### src/rtl/alu_issue_if.sv
// Issue-stage handshake bundle: upstream decode inputs and downstream ALU/EX outputs.
// ALU_ISSUE_PERF_CNT_EN adds the issue/stall counter outputs.
interface alu_issue_if #(parameter int WORD_SIZE = 32);
    logic                 i_Valid;
    logic                 o_Ready;
    logic [WORD_SIZE-1:0] i_Instr;
    logic [WORD_SIZE-1:0] i_PC;
    logic [WORD_SIZE-1:0] i_RS1Data;
    logic [WORD_SIZE-1:0] i_RS2Data;
    logic                 o_Valid;
    logic                 i_Ready;
    logic [3:0]           o_Operation;
    logic [WORD_SIZE-1:0] o_Op1;
    logic [WORD_SIZE-1:0] o_Op2;
    logic [WORD_SIZE-1:0] o_StoreData;
    logic [4:0]           o_Rd;
    logic                 o_RegWrite;
    logic                 o_IsBranch;
    logic [2:0]           o_BrFunct3;
    logic                 o_Illegal;
`ifdef ALU_ISSUE_PERF_CNT_EN
    logic [31:0]          o_IssueCount;
    logic [31:0]          o_StallCount;
`endif

    modport master (
        input  i_Valid, i_Instr, i_PC, i_RS1Data, i_RS2Data, i_Ready,
        output o_Ready, o_Valid, o_Operation, o_Op1, o_Op2, o_StoreData,
        output o_Rd, o_RegWrite, o_IsBranch, o_BrFunct3, o_Illegal
`ifdef ALU_ISSUE_PERF_CNT_EN
        , output o_IssueCount, o_StallCount
`endif
    );

    modport slave (
        output i_Valid, i_Instr, i_PC, i_RS1Data, i_RS2Data, i_Ready,
        input  o_Ready, o_Valid, o_Operation, o_Op1, o_Op2, o_StoreData,
        input  o_Rd, o_RegWrite, o_IsBranch, o_BrFunct3, o_Illegal
`ifdef ALU_ISSUE_PERF_CNT_EN
        , input o_IssueCount, o_StallCount
`endif
    );
endinterface

### src/rtl/alu_issue.sv
// RV32I decode/issue stage: registered output with a one-entry skid register.
// ALU_ISSUE_PERF_CNT_EN adds free-running issue and stall counters.
//
// state | meaning
// EMPTY | no entry held, ready
// FULL  | output register valid, ready
// SKID  | output and skid registers valid, not ready
module alu_issue #(
    parameter int WORD_SIZE = 32
) (
    input  logic        i_Clk,
    input  logic        i_Rst,
    input  logic        i_Flush,
    alu_issue_if.master bus
);
    localparam logic [3:0] ALU_ADD   = 4'd0;
    localparam logic [3:0] ALU_SUB   = 4'd1;
    localparam logic [3:0] ALU_SLL   = 4'd2;
    localparam logic [3:0] ALU_SLT   = 4'd3;
    localparam logic [3:0] ALU_SLTU  = 4'd4;
    localparam logic [3:0] ALU_XOR   = 4'd5;
    localparam logic [3:0] ALU_SRL   = 4'd6;
    localparam logic [3:0] ALU_SRA   = 4'd7;
    localparam logic [3:0] ALU_OR    = 4'd8;
    localparam logic [3:0] ALU_AND   = 4'd9;
    localparam logic [3:0] ALU_LUI   = 4'd10;
    localparam logic [3:0] ALU_AUIPC = 4'd11;

    typedef enum logic [1:0] {EMPTY, FULL, SKID} state_t;

    typedef struct packed {
        logic [3:0]           op;
        logic [WORD_SIZE-1:0] op1;
        logic [WORD_SIZE-1:0] op2;
        logic [WORD_SIZE-1:0] store_data;
        logic [4:0]           rd;
        logic                 reg_write;
        logic                 is_branch;
        logic [2:0]           br_funct3;
        logic                 illegal;
    } issue_t;

    state_t state_q, state_d;
    logic   ready_q, valid_q;
    issue_t dec, out_q, skid_q;
    logic   load_out, load_skid, out_from_skid;
    logic   accept, out_xfer;

    logic [6:0]  opcode;
    logic [2:0]  funct3;
    logic [4:0]  rd_field;
    logic [31:0] imm_i, imm_s, imm_j, imm_u;

    assign opcode   = bus.i_Instr[6:0];
    assign funct3   = bus.i_Instr[14:12];
    assign rd_field = bus.i_Instr[11:7];
    assign imm_i    = {{20{bus.i_Instr[31]}}, bus.i_Instr[31:20]};
    assign imm_s    = {{20{bus.i_Instr[31]}}, bus.i_Instr[31:25], bus.i_Instr[11:7]};
    assign imm_j    = {{12{bus.i_Instr[31]}}, bus.i_Instr[19:12], bus.i_Instr[20],
                       bus.i_Instr[30:21], 1'b0};
    assign imm_u    = {12'b0, bus.i_Instr[31:12]};

    // SUB exists only in register-register form; funct7[5] on ADDI is ignored.
    function automatic logic [3:0] arith_op(input logic [2:0] f3, input logic alt,
                                            input logic is_imm);
        case (f3)
            3'b000:  arith_op = (alt && !is_imm) ? ALU_SUB : ALU_ADD;
            3'b001:  arith_op = ALU_SLL;
            3'b010:  arith_op = ALU_SLT;
            3'b011:  arith_op = ALU_SLTU;
            3'b100:  arith_op = ALU_XOR;
            3'b101:  arith_op = alt ? ALU_SRA : ALU_SRL;
            3'b110:  arith_op = ALU_OR;
            default: arith_op = ALU_AND;
        endcase
    endfunction

    always_comb begin
        dec    = '0;
        dec.op = ALU_ADD;
        case (opcode)
            7'b0110011: begin
                dec.op        = arith_op(funct3, bus.i_Instr[30], 1'b0);
                dec.op1       = bus.i_RS1Data;
                dec.op2       = bus.i_RS2Data;
                dec.reg_write = 1'b1;
            end
            7'b0010011: begin
                dec.op        = arith_op(funct3, bus.i_Instr[30], 1'b1);
                dec.op1       = bus.i_RS1Data;
                dec.op2       = (funct3 == 3'b001 || funct3 == 3'b101) ?
                                {27'b0, bus.i_Instr[24:20]} : imm_i;
                dec.reg_write = 1'b1;
            end
            7'b0110111: begin
                dec.op        = ALU_LUI;
                dec.op2       = imm_u;
                dec.reg_write = 1'b1;
            end
            7'b0010111: begin
                dec.op        = ALU_AUIPC;
                dec.op1       = bus.i_PC;
                dec.op2       = imm_u;
                dec.reg_write = 1'b1;
            end
            7'b0000011, 7'b1100111: begin
                dec.op1       = bus.i_RS1Data;
                dec.op2       = imm_i;
                dec.reg_write = 1'b1;
            end
            7'b0100011: begin
                dec.op1        = bus.i_RS1Data;
                dec.op2        = imm_s;
                dec.store_data = bus.i_RS2Data;
            end
            7'b1100011: begin
                if (funct3[2:1] == 2'b01) begin
                    dec.illegal = 1'b1;
                end else begin
                    dec.op        = (funct3[2:1] == 2'b00) ? ALU_SUB :
                                    (funct3[1] ? ALU_SLTU : ALU_SLT);
                    dec.op1       = bus.i_RS1Data;
                    dec.op2       = bus.i_RS2Data;
                    dec.is_branch = 1'b1;
                    dec.br_funct3 = funct3;
                end
            end
            7'b1101111: begin
                dec.op1       = bus.i_PC;
                dec.op2       = imm_j;
                dec.reg_write = 1'b1;
            end
            default: dec.illegal = 1'b1;
        endcase
        // x0 is never a real destination, and rd is zeroed whenever nothing is written.
        dec.reg_write = dec.reg_write && (rd_field != 5'd0);
        dec.rd        = dec.reg_write ? rd_field : 5'd0;
    end

    assign accept   = bus.i_Valid && ready_q;
    assign out_xfer = valid_q && bus.i_Ready;

    always_comb begin
        state_d       = state_q;
        load_out      = 1'b0;
        load_skid     = 1'b0;
        out_from_skid = 1'b0;
        if (i_Flush) begin
            state_d = EMPTY;
        end else begin
            case (state_q)
                EMPTY: if (accept) begin
                    load_out = 1'b1;
                    state_d  = FULL;
                end
                FULL: begin
                    if (out_xfer && accept) begin
                        load_out = 1'b1;
                    end else if (out_xfer) begin
                        state_d = EMPTY;
                    end else if (accept) begin
                        load_skid = 1'b1;
                        state_d   = SKID;
                    end
                end
                SKID: if (out_xfer) begin
                    load_out      = 1'b1;
                    out_from_skid = 1'b1;
                    state_d       = FULL;
                end
                default: state_d = EMPTY;
            endcase
        end
    end

    always_ff @(posedge i_Clk or posedge i_Rst) begin
        if (i_Rst) begin
            state_q <= EMPTY;
            ready_q <= 1'b1;
            valid_q <= 1'b0;
        end else begin
            state_q <= state_d;
            ready_q <= (state_d != SKID);
            valid_q <= (state_d != EMPTY);
        end
    end

    always_ff @(posedge i_Clk or posedge i_Rst) begin
        if (i_Rst) begin
            out_q  <= '0;
            skid_q <= '0;
        end else begin
            if (load_out)  out_q  <= out_from_skid ? skid_q : dec;
            if (load_skid) skid_q <= dec;
        end
    end

    assign bus.o_Ready     = ready_q;
    assign bus.o_Valid     = valid_q;
    assign bus.o_Operation = out_q.op;
    assign bus.o_Op1       = out_q.op1;
    assign bus.o_Op2       = out_q.op2;
    assign bus.o_StoreData = out_q.store_data;
    assign bus.o_Rd        = out_q.rd;
    assign bus.o_RegWrite  = out_q.reg_write;
    assign bus.o_IsBranch  = out_q.is_branch;
    assign bus.o_BrFunct3  = out_q.br_funct3;
    assign bus.o_Illegal   = out_q.illegal;

`ifdef ALU_ISSUE_PERF_CNT_EN
    logic [31:0] issue_cnt_q, stall_cnt_q;

    // Counters deliberately ignore i_Flush so they survive pipeline redirects.
    always_ff @(posedge i_Clk or posedge i_Rst) begin
        if (i_Rst) begin
            issue_cnt_q <= '0;
            stall_cnt_q <= '0;
        end else begin
            if (out_xfer)                  issue_cnt_q <= issue_cnt_q + 32'd1;
            if (valid_q && !bus.i_Ready)   stall_cnt_q <= stall_cnt_q + 32'd1;
        end
    end

    assign bus.o_IssueCount = issue_cnt_q;
    assign bus.o_StallCount = stall_cnt_q;
`else
    // Counter outputs are absent in this build; issue behaviour is unchanged.
`endif
endmodule

### src/flat_wrapper.sv
// flat-port wrapper written by rule: the top's interface ports become plain ports
module alu_issue_flat 
#(
    parameter int WORD_SIZE = 32
)
  (i_Clk, i_Rst, i_Flush, bus_i_Valid, bus_i_Instr, bus_i_PC, bus_i_RS1Data, bus_i_RS2Data, bus_i_Ready, bus_o_Ready, bus_o_Valid, bus_o_Operation, bus_o_Op1, bus_o_Op2, bus_o_StoreData, bus_o_Rd, bus_o_RegWrite, bus_o_IsBranch, bus_o_BrFunct3, bus_o_Illegal);
  alu_issue_if #(.WORD_SIZE(WORD_SIZE)) bus_i ();
  input  logic i_Clk;
  input  logic i_Rst;
  input  logic i_Flush;
  input wire logic [$bits(bus_i.i_Valid)-1:0] bus_i_Valid;
  input wire logic [$bits(bus_i.i_Instr)-1:0] bus_i_Instr;
  input wire logic [$bits(bus_i.i_PC)-1:0] bus_i_PC;
  input wire logic [$bits(bus_i.i_RS1Data)-1:0] bus_i_RS1Data;
  input wire logic [$bits(bus_i.i_RS2Data)-1:0] bus_i_RS2Data;
  input wire logic [$bits(bus_i.i_Ready)-1:0] bus_i_Ready;
  output wire logic [$bits(bus_i.o_Ready)-1:0] bus_o_Ready;
  output wire logic [$bits(bus_i.o_Valid)-1:0] bus_o_Valid;
  output wire logic [$bits(bus_i.o_Operation)-1:0] bus_o_Operation;
  output wire logic [$bits(bus_i.o_Op1)-1:0] bus_o_Op1;
  output wire logic [$bits(bus_i.o_Op2)-1:0] bus_o_Op2;
  output wire logic [$bits(bus_i.o_StoreData)-1:0] bus_o_StoreData;
  output wire logic [$bits(bus_i.o_Rd)-1:0] bus_o_Rd;
  output wire logic [$bits(bus_i.o_RegWrite)-1:0] bus_o_RegWrite;
  output wire logic [$bits(bus_i.o_IsBranch)-1:0] bus_o_IsBranch;
  output wire logic [$bits(bus_i.o_BrFunct3)-1:0] bus_o_BrFunct3;
  output wire logic [$bits(bus_i.o_Illegal)-1:0] bus_o_Illegal;
  assign bus_i.i_Valid = bus_i_Valid;
  assign bus_i.i_Instr = bus_i_Instr;
  assign bus_i.i_PC = bus_i_PC;
  assign bus_i.i_RS1Data = bus_i_RS1Data;
  assign bus_i.i_RS2Data = bus_i_RS2Data;
  assign bus_i.i_Ready = bus_i_Ready;
  assign bus_o_Ready = bus_i.o_Ready;
  assign bus_o_Valid = bus_i.o_Valid;
  assign bus_o_Operation = bus_i.o_Operation;
  assign bus_o_Op1 = bus_i.o_Op1;
  assign bus_o_Op2 = bus_i.o_Op2;
  assign bus_o_StoreData = bus_i.o_StoreData;
  assign bus_o_Rd = bus_i.o_Rd;
  assign bus_o_RegWrite = bus_i.o_RegWrite;
  assign bus_o_IsBranch = bus_i.o_IsBranch;
  assign bus_o_BrFunct3 = bus_i.o_BrFunct3;
  assign bus_o_Illegal = bus_i.o_Illegal;
  alu_issue #(.WORD_SIZE(WORD_SIZE)) u_core (.i_Clk(i_Clk), .i_Rst(i_Rst), .i_Flush(i_Flush), .bus(bus_i));
endmodule
### config.mk
export PLATFORM = asap7
export DESIGN_NAME = alu_issue_flat
export DESIGN_NICKNAME = d
export VERILOG_FILES = /design/src/rtl/alu_issue_if.sv /design/src/rtl/alu_issue.sv /design/src/flat_wrapper.sv
export SDC_FILE = /design/constraint.sdc
export NUM_CORES = 1
export LEC_CHECK = 0
export BUFFER_PORTS_ARGS = -buffer_cell BUFx2_ASAP7_75t_R
export CAP_MARGIN = 0
export CORE_UTILIZATION = 41
export CORNER = WC
export DETAILED_ROUTE_END_ITERATION = 10
export PLACE_DENSITY = 0.71
export SETUP_SLACK_MARGIN = 2.0
export SLEW_MARGIN = 15
export SYNTH_ARGS = -nofsm -noshare
export SYNTH_HDL_FRONTEND = slang
export SYNTH_SLANG_ARGS = --single-unit
### constraint.sdc
# times in ps, capacitances in fF
create_clock -name i_Clk -period 4260 [get_ports i_Clk]
set_input_delay 213 -clock i_Clk [delete_from_list [all_inputs] [get_ports i_Clk]]
set_output_delay 213 -clock i_Clk [all_outputs]
set_load 2 [all_outputs]
### Yosys cells after proc, flatten, opt, wreduce, memory -nomap -nowiden

Index checks and enable logic that the tools add are counted.

| storage, ports and cells | value |
|---|---|
| flip-flop bits (word level) | 226 |
| input bits | 133 |
| output and inout bits | 113 |
| word-level logic and storage cells | 93 |

| cells by class | value |
|---|---|
| equal/unequal tests | 19 |
| mux-type cells | 37 |
| reduce and logical (&&, ||, !) cells | 16 |

Operators with widths:

| kind | count |
|---|---|
| $pmux W32 S7 | 1 |
| $mux W111 | 1 |
| $pmux W32 S3 | 1 |
| $mux W68 | 1 |
| $mux W32 | 2 |
| $pmux W4 S7 | 2 |
| $eq A7 B6 Y1 const B | 3 |
| $eq A7 B7 Y1 const B | 3 |
| $pmux W4 S5 | 1 |
| $eq A7 B5 Y1 const B | 2 |
| $mux W1 | 14 |
| $mux W2 | 6 |
| $mux W4 | 3 |
| $eq A3 B3 Y1 const B | 3 |
| $reduce_or A8 Y1 | 1 |
| $eq A7 B2 Y1 const B | 1 |
| $reduce_or A7 Y1 | 1 |
| $eq A3 B2 Y1 const B | 2 |
| $pmux W2 S3 | 1 |
| $reduce_or A2 Y1 | 3 |
| $mux W5 | 1 |
| $reduce_bool A5 Y1 | 1 |
| $reduce_or A5 Y1 | 1 |
| $eq A2 B1 Y1 const B | 2 |
| other kinds (11) | 15 |

### Depth between registers and ports, before layout

Gate-level depths: netlist of the first run.

| logic depth | value |
|---|---|
| depth in word-level cells | 7 |
| depth in mapped cells | 9 |
| mapped depth without buffers | 6 |

### Least setup slack after synthesis of the first run

No wires, ideal clock.

| timing | value |
|---|---|
| path kind | input port to flip-flop |
| from | input bus_i_Instr[2] |
| to | register u_core.out_q, in the netlist u_core.bus.o_StoreData[0] |
| setup time | 38.5 ps |
| arrival time | 527.1 ps |
| required time | 4221.5 ps |
| setup slack | 3694.4 ps |
| stages | 9 |
| buffers on the path | 3 |
| cells stage by stage | BUFx6f NOR2x2 AND2x4 AND3x1 BUFx2 BUFx2 NAND2x1 AO221x1 OAI21x1 |

| between the ends | value |
|---|---|
| longest elaborated chain between the ends | 3 |

RTL lines:

| what | RTL line | RTL |
|---|---|---|
| start: declaration | flat_wrapper.sv:12 | `input wire logic [$bits(bus_i.i_Instr)-1:0] bus_i_Instr;` |
| $eq A7 B6 Y1 | alu_issue.sv:81 | `case (opcode)` |
| $mux W32 | alu_issue.sv:81 |  |
| $mux W111 | alu_issue.sv:193 | `if (load_out) out_q <= out_from_skid ? skid_q : dec;` |
| end signal: assignment | alu_issue.sv:193 |  |
| end: declaration | alu_issue.sv:45 | `issue_t dec, out_q, skid_q;` |

No other way between the ends.
A chain may end at the register's enable or synchronous reset.

### Worst setup path in the final report of the first run

| timing | value |
|---|---|
| from | register u_core.valid_q, in the netlist u_core.bus.o_Valid |
| to | register u_core.out_q, in the netlist u_core.bus.o_Op1[26] |

| between the ends | value |
|---|---|
| longest elaborated chain between the ends | 5 |
| elaborated cells on any way between the ends | 9 |
| classes of those cells | mux: 7; reduce/logical: 2 |

RTL lines:

| what | RTL line | RTL |
|---|---|---|
| start: declaration | alu_issue.sv:44 | `logic ready_q, valid_q;` |
| start signal: assignment | alu_issue.sv:184 | `valid_q <= (state_d != EMPTY);` |
| $logic_and A1 B1 Y1 (*) | alu_issue.sv:141 | `assign out_xfer = valid_q && bus.i_Ready;` |
| $logic_and A1 B1 Y1 or $mux W1 (tied branches) | alu_issue.sv:157, alu_issue.sv:166 |  |
| $mux W1 (on tied branches) | alu_issue.sv:157, alu_issue.sv:151 |  |
| $pmux W1 S3 or $mux W1 (tied branches) | alu_issue.sv:151, alu_issue.sv:148 |  |
| $mux W1 or $mux W111 (tied branches) | alu_issue.sv:148, alu_issue.sv:193 |  |

Every way passes the cells marked *; elsewhere a longest branch is shown, timed or not.

==> results of run 1 <==
==> metal layers <==
| layer | up-vias | routed length (µm) |
|---|---|---|
| M4 | 203 | 563 |
| M3 | 1037 | 2140 |
| M7 | - | 0 |
| M2 | 7461 | 1550 |
| M5 | 0 | 181 |
| M1 | 4703 | - |
| M6 | 0 | 0 |
==> cell usage in the layout, fill, tap and decap left out, drive strengths merged <==
cell,n
OA22,2
DFFASRHQN,226
AND5,1
OR4,3
OR2,37
NOR2,6
OR3,13
AOI221,10
OA211,49
TIEHI,226
AND2,36
BUF,315
AND3,14
NAND2,148
OA21,53
AO32,47
XNOR2,1
AOI21,39
AO22,14
OR5,1
NOR3,1
AO221,54
AO33,1
AND4,7
OA222,1
AO222,5
INV,133
AOI22,17
AO21,65
CKINVDC,1
OAI21,79
==> per-stage QoR <==
step | setup WS [ps] | total power, mW | hold slack (ps)
finish | 3552 | 0.151 | 80.4
global route | 3534 | 0.156 | 83.7
CTS | 3556 | 0.151 | 80.7
detailed placement | 3440 | 0.106 | 80.7
global placement | 3445 | 0.105 | 79.4
floorplan | 2677 | 0.0982 | 77.6
==> cells by family after synthesis <==
kind of cell / Yosys count / synth area share
xor+xnor: 1 / 0.000910
buf+inv: 230 / 0.0797
other cells: 1 / 0.000248
flops: 226 / 0.486
compound gates: 436 / 0.297
simple gates: 267 / 0.136
==> worst max-delay path: cells and delay by family (launching register included) <==
family          cells  cell delay (ps)
compound gates      2              101
simple gates        3              175
buf+inv             3              305
flops               1              100
==> final timing paths <==
kind	cells after the start	startpoint	to
setup / recovery	8	u_core.bus.o_Valid	u_core.bus.o_Op1[26]
hold / removal	1	u_core.skid_q[21]	u_core.skid_q[21]
hold reg to reg	1	u_core.skid_q[21]	u_core.skid_q[21]
max in group asynchronous	4	i_Rst	u_core.bus.o_StoreData[11]
min in group asynchronous	2	i_Rst	u_core.bus.o_StoreData[27]
setup reg to reg	8	u_core.bus.o_Valid	u_core.bus.o_Op1[26]
==> final cells by class <==
| cell class | count | share of cell area |
|---|---|---|
| clock buffer | 53 | 0.0375 |
| clock inverter | 3 | 0.00236 |
| inverter | 131 | 0.0278 |
| multi-input combinational | 704 | 0.364 |
| sequential | 226 | 0.408 |
| tap | 152 | 0.0211 |
| tie | 226 | 0.0471 |
| timing repair buffer | 262 | 0.0923 |
==> state kept, by name, indices dropped and copies added, names as in the netlist <==
signal	cells
u_core.skid_q	111
u_core.bus.o_Op1	32
u_core.bus.o_Op2	32
u_core.bus.o_StoreData	32
u_core.bus.o_Rd	5
u_core.bus.o_Operation	4
u_core.bus.o_BrFunct3	3
u_core.state_q	2
u_core.bus.o_Illegal	1
u_core.bus.o_IsBranch	1
u_core.bus.o_Ready	1
u_core.bus.o_RegWrite	1
u_core.bus.o_Valid	1
==> power breakdown <==
part	total, mW	internal, mW	switching [mW]	leakage [nW]
Combinational	0.0367	0.0177	0.0174	1590
Sequential	0.0685	0.0586	0.00940	485
Clock	0.0457	0.0273	0.0183	148
Total	0.151	0.104	0.0451	2220
==> results.json, run 1 <==
{
  "hold_viol": 0,
  "seq_area_um2": 85.7,
  "synthTopCellsByCount": "DFFASRHQNx1, NAND2x1, INVx1",
  "dp.cells": 1701,
  "grt_max_degree": 85,
  "cap_viol_max_count": 0,
  "diodes": 0,
  "rsz0062_at_grt": "no",
  "htree_levels": 1,
  "post-cts-setup-buffers": 0,
  "netlist_instances": 1161,
  "busiest_layer": "M2",
  "use_m2": 0.240,
  "drt_first_pass_iters": 4,
  "syn-cell-area_um2": 176,
  "m4_usage": 0.0299,
  "synth_warnings": 1,
  "fillers": 2171,
  "regToRegSetupSlack_ps": 3552,
  "dieArea_um2": 517,
  "cts_buffer_depth": 3,
  "wl_per_cell_um": 2.53,
  "path_cells": "INVx2, AND2x2, AND3x1, BUFx5, BUFx2, NAND2x1, OA211x2, AO21x2",
  "tritoncts": "done",
  "slew_headroom": 0.222,
  "drt_iter0_drc": 281,
  "drive_gt1_frac": 0.346,
  "netlist.area_leader.share": 0.486,
  "synth_area_leaders": "DFFASRHQNx1, NAND2x1, OAI21x1",
  "rows": 76,
  "routed_via_density": 7.63,
  "final_area_um2": 210,
  "vias": 13404,
  "clkTransAtPathRegs_ps": 24,
  "grt_overflow": 0,
  "end_kind": "flop",
  "port_buffers": 245,
  "syn_avg_cell_area_um2": 0.152,
  "power.leakage_nw": 2220,
  "cp_slowest_cell": "BUFx5",
  "cp.arrival_ps": 850,
  "worstSkewPairLatency_ps": 158,
  "critPathRequiredTime_ps": 4401,
  "yosysTopAreaCell": "DFFASRHQNx1",
  "die_x_um": 22.7,
  "place_area_um2": 202,
  "slowest_delay_ps": 144,
  "vdd_ir_drop_max_mv": 0.279,
  "outcome": "completed",
  "power_density_nw_per_um2": 718,
  "finalCritPeriodShare": 0.166,
  "crit_type": "flop to flop",
  "ctsHoldBuffers": 0,
  "setup_viol": 0,
  "cp_max_fo": 62,
  "clock_sinks": 226,
  "cts_buffers": 30,
  "core_um2": 424,
  "ys_types": 40,
  "period_minus_slack_ps": 708,
  "die_y_um": 22.7,
  "yosysSeqAreaShare": 0.486,
  "synth-async-reset-ratio": 1.00,
  "finalMaxSlewViolations": 0,
  "start_util": 0.415,
  "syn_to_final_growth_pct": 19.2,
  "critPathLaunchType": "flop",
  "multiInputGateArea_um2": 76.5,
  "ant_nets": 0,
  "gp_congestion": 0.596,
  "worst_pin_slew_ps": 249,
  "layoutNonFillerInstCount": 1757,
  "finalClockSkew_ps": 18.3,
  "yosysMostFrequentCell": "DFFASRHQNx1",
  "max_freq_ghz": 1.41,
  "grt_pass1_wl_um": 6690,
  "cts_resized": 0,
  "grt_use_m3": 0.204,
  "synth-seq-cells": 226,
  "dp_hpwl_um": 3080,
  "design.final.nets": 1714,
  "synthFlopType": "DFFASRHQNx1",
  "root_buffer": "BUFx4",
  "drc": 0,
  "drt_wl_total_um": 4440,
  "track_usage": 0.102,
  "grt_pass1_vias": 12138,
  "hp-class": "flop to flop",
  "setup_tns_ps": 0,
  "io_pins": 246,
  "final_core_util": 0.495
}
Power figures use the tool's default switching activity.
==> run 2: changes to the inputs <==
--- a/config.mk
+++ b/config.mk
@@ -5,12 +5,13 @@
 export SDC_FILE = /design/constraint.sdc
 export NUM_CORES = 1
 export LEC_CHECK = 0
+export ABC_AREA = 1
 export BUFFER_PORTS_ARGS = -buffer_cell BUFx2_ASAP7_75t_R
 export CAP_MARGIN = 0
 export CORE_UTILIZATION = 41
 export CORNER = WC
 export DETAILED_ROUTE_END_ITERATION = 10
-export PLACE_DENSITY = 0.71
+export PLACE_DENSITY = 0.73
 export SETUP_SLACK_MARGIN = 2.0
 export SLEW_MARGIN = 15
 export SYNTH_ARGS = -nofsm -noshare
==> constraint.sdc (replaced) <==
# times in ps, capacitances in fF
create_clock -name i_Clk -period 570 [get_ports i_Clk]
set_input_delay 28.5 -clock i_Clk [delete_from_list [all_inputs] [get_ports i_Clk]]
set_output_delay 28.5 -clock i_Clk [all_outputs]
set_load 2 [all_outputs]
==> results.json, run 2 <==
{
  "slowest_delay_ps": 101,
  "cp_slowest_cell": "DFFASRHQNx1",
  "finalMaxSlewViolations": 0,
  "clock_sinks": 226,
  "routed_via_density": 6.91,
  "hp-class": "input pin to flop",
  "synth-seq-cells": 226,
  "critPathRequiredTime_ps": 652,
  "io_pins": 246,
  "max_freq_ghz": 1.83,
  "setup_tns_ps": 0,
  "top_register": "u_core.skid_q",
  "worst_pin_slew_ps": 274,
  "ys_types": 32,
  "largest_register_ffs": 111,
  "period_minus_slack_ps": 547,
  "final_cell_mix": "BUFx2, OAI21x1, DFFASRHQNx1, TIEHIx1, INVx1",
  "wl_per_cell_um": 2.24,
  "wl_m3_um": 2610,
  "layoutNonFillerInstCount": 2289,
  "cp_max_fo": 33,
  "grt_pass1_wl_um": 8040,
  "final_area_um2": 253,
  "cts_buffers": 15,
  "tritoncts": "done",
  "die_y_um": 24.0,
  "vias": 15817,
  "cp.arrival_ps": 630,
  "setup_viol": 0,
  "synth_warnings": 1,
  "rows": 81,
  "diodes": 0,
  "yosysSeqAreaShare": 0.430,
  "yosysTopAreaCell": "DFFASRHQNx1",
  "ant_nets": 0,
  "htree_levels": 1,
  "finalClockSkew_ps": 9.60,
  "drive_gt1_frac": 0.323,
  "clkTransAtPathRegs_ps": 23,
  "dieArea_um2": 578,
  "critPathLaunchType": "flop",
  "drt_wl_total_um": 5140,
  "whs_path_depth": 6,
  "power_density_nw_per_um2": 3640,
  "rsz0062_at_grt": "no",
  "grt_max_degree": 69,
  "syn-cell-area_um2": 199,
  "drc": 0,
  "wl_m2_um": 1760,
  "finalCritPeriodShare": 0.960,
  "port_buffers": 245,
  "layout_commonest_cell": "BUFx2",
  "synth_area_leaders": "DFFASRHQNx1, OAI21x1, AO21x1",
  "synthFlopType": "DFFASRHQNx1",
  "regToRegSetupSlack_ps": 23,
  "syn_to_final_growth_pct": 27.0,
  "netlist_instances": 1419,
  "netlist.area_leader.share": 0.430,
  "hold_viol": 0,
  "drt_iter0_drc": 324,
  "min_from": "bus_i_Instr[29]",
  "p_clk_frac": 0.303,
  "dp.cells": 1992,
  "p_int_mw": 0.611,
  "yosysMostFrequentCell": "OAI21x1",
  "worstSkewPairLatency_ps": 120,
  "reg2reg_to": "u_core.bus.o_Op1[21]",
  "drt_first_pass_iters": 4,
  "cap_viol_max_count": 0,
  "end_kind": "flop",
  "slew_headroom": 0.145,
  "pwr-share-comb": 0.260,
  "final_core_util": 0.526,
  "power.leakage_nw": 2950,
  "start_util": 0.414,
  "design.final.nets": 2253,
  "grt_pass1_vias": 15091,
  "dp_hpwl_um": 3510,
  "root_buffer": "BUFx8",
  "place_area_um2": 227,
  "track_usage": 0.106,
  "rr_startpoint": "u_core.state_q[0]",
  "die_x_um": 24.0,
  "gp_congestion": 0.557,
  "finalPower_mw": 0.922,
  "syn_avg_cell_area_um2": 0.140,
  "crit_type": "flop to flop",
  "path_cells": "INVx1, NOR2x1, NAND2x1, NOR2x1, BUFx3, BUFx6f, NOR3x1, BUFx2, OAI21x1, BUFx2",
  "synth-async-reset-ratio": 1.00,
  "synthTopCellsByCount": "OAI21x1, DFFASRHQNx1, INVx1",
  "p_sw_mw": 0.308,
  "seqPwrFrac": 0.438,
  "vdd_ir_drop_max_mv": 3.22,
  "outcome": "completed",
  "wl_m4_um": 553,
  "reg2regPathDepth": 10,
  "grt_overflow": 0,
  "core_um2": 481,
  "swShare": 0.334,
  "whs_endpoint": "u_core.bus.o_Op2[9]",
  "cts_buffer_depth": 3
}
run 2: worst max-delay path by stage:
stage / from / endpoint / slack, ps / cells after the start
detailed placement: u_core.state_q[0] / u_core.bus.o_IsBranch / 71 / 9
global route: u_core.state_q[0] / u_core.bus.o_Op1[21] / 2 / 10
floorplan: i_Rst / u_core.bus.o_Ready / 82 / 1
global placement: u_core.state_q[0] / u_core.bus.o_IsBranch / 74 / 9
CTS: u_core.state_q[0] / u_core.bus.o_Op1[17] / 25 / 10
finish: u_core.state_q[0] / u_core.bus.o_Op1[21] / 23 / 10
run 2: timing repair:
action	4_1_cts	5_1_grt
hold buffers	273	0
setup buffers	0	0
endpoints found under the hold margin	276	0
setup endpoints to repair	0	3
run 2: cell type report:
cell class                 instances  area [µm²]
tap                              162        4.72
timing repair buffer             556        42.1
clock buffer                      18        4.90
sequential                       226        85.7
tie                              226        9.89
clock inverter                     6       0.539
multi-input combinational        877        95.2
fill                            2331         228
inverter                         218        9.80
run 2: worst max-delay path, delay by kind of cell, from the launching register on:
family	cells	cell delay (ps)
buffers and inverters	5	237
and+or+nand+nor	4	127
AOI/OAI and AO/OA	1	17
DFF	1	101
run 2: logic make-up (layout without fill, tap and decap cells):
kind of cell / Yosys count / in the layout / share of synthesized area
other: 1 / 226 / 0.000220
flip-flops: 226 / 226 / 0.430
AO/OA/AOI/OAI: 524 / 524 / 0.291
AND/OR/NAND/NOR: 353 / 353 / 0.187
buffers and inverters: 315 / 798 / 0.0909
run 2: through the flow:
stage	setup slack [ps]	hold slack, ps
6_report	22.8	2.96
5_1_grt	2.20	0.254
4_1_cts	25.2	0.223
3_5_place_dp	71.1	70.4
3_3_place_gp	73.8	72.9
2_1_floorplan	81.6	53.9
run 2: power by group through the flow:
stage               registers (mW)  logic [mW]  clock network, mW
detailed placement           0.409       0.209                  0
CTS                          0.403       0.239              0.282
global placement             0.406       0.206                  0
finish                       0.403       0.239              0.279
floorplan                    0.403       0.163                  0
global route                 0.407       0.252              0.293
run 2: routing by layer:
| metal | GRT usage | vias up | share of wire |
|---|---|---|---|
| M7 | 0 | - | 0 |
| M6 | 0 | 0 | 0 |
| M5 | 0.0293 | 0 | 0.041 |
| M4 | 0.0223 | 181 | 0.11 |
| M3 | 0.224 | 1134 | 0.51 |
| M2 | 0.243 | 8691 | 0.34 |
| M1 | - | 5811 | - |
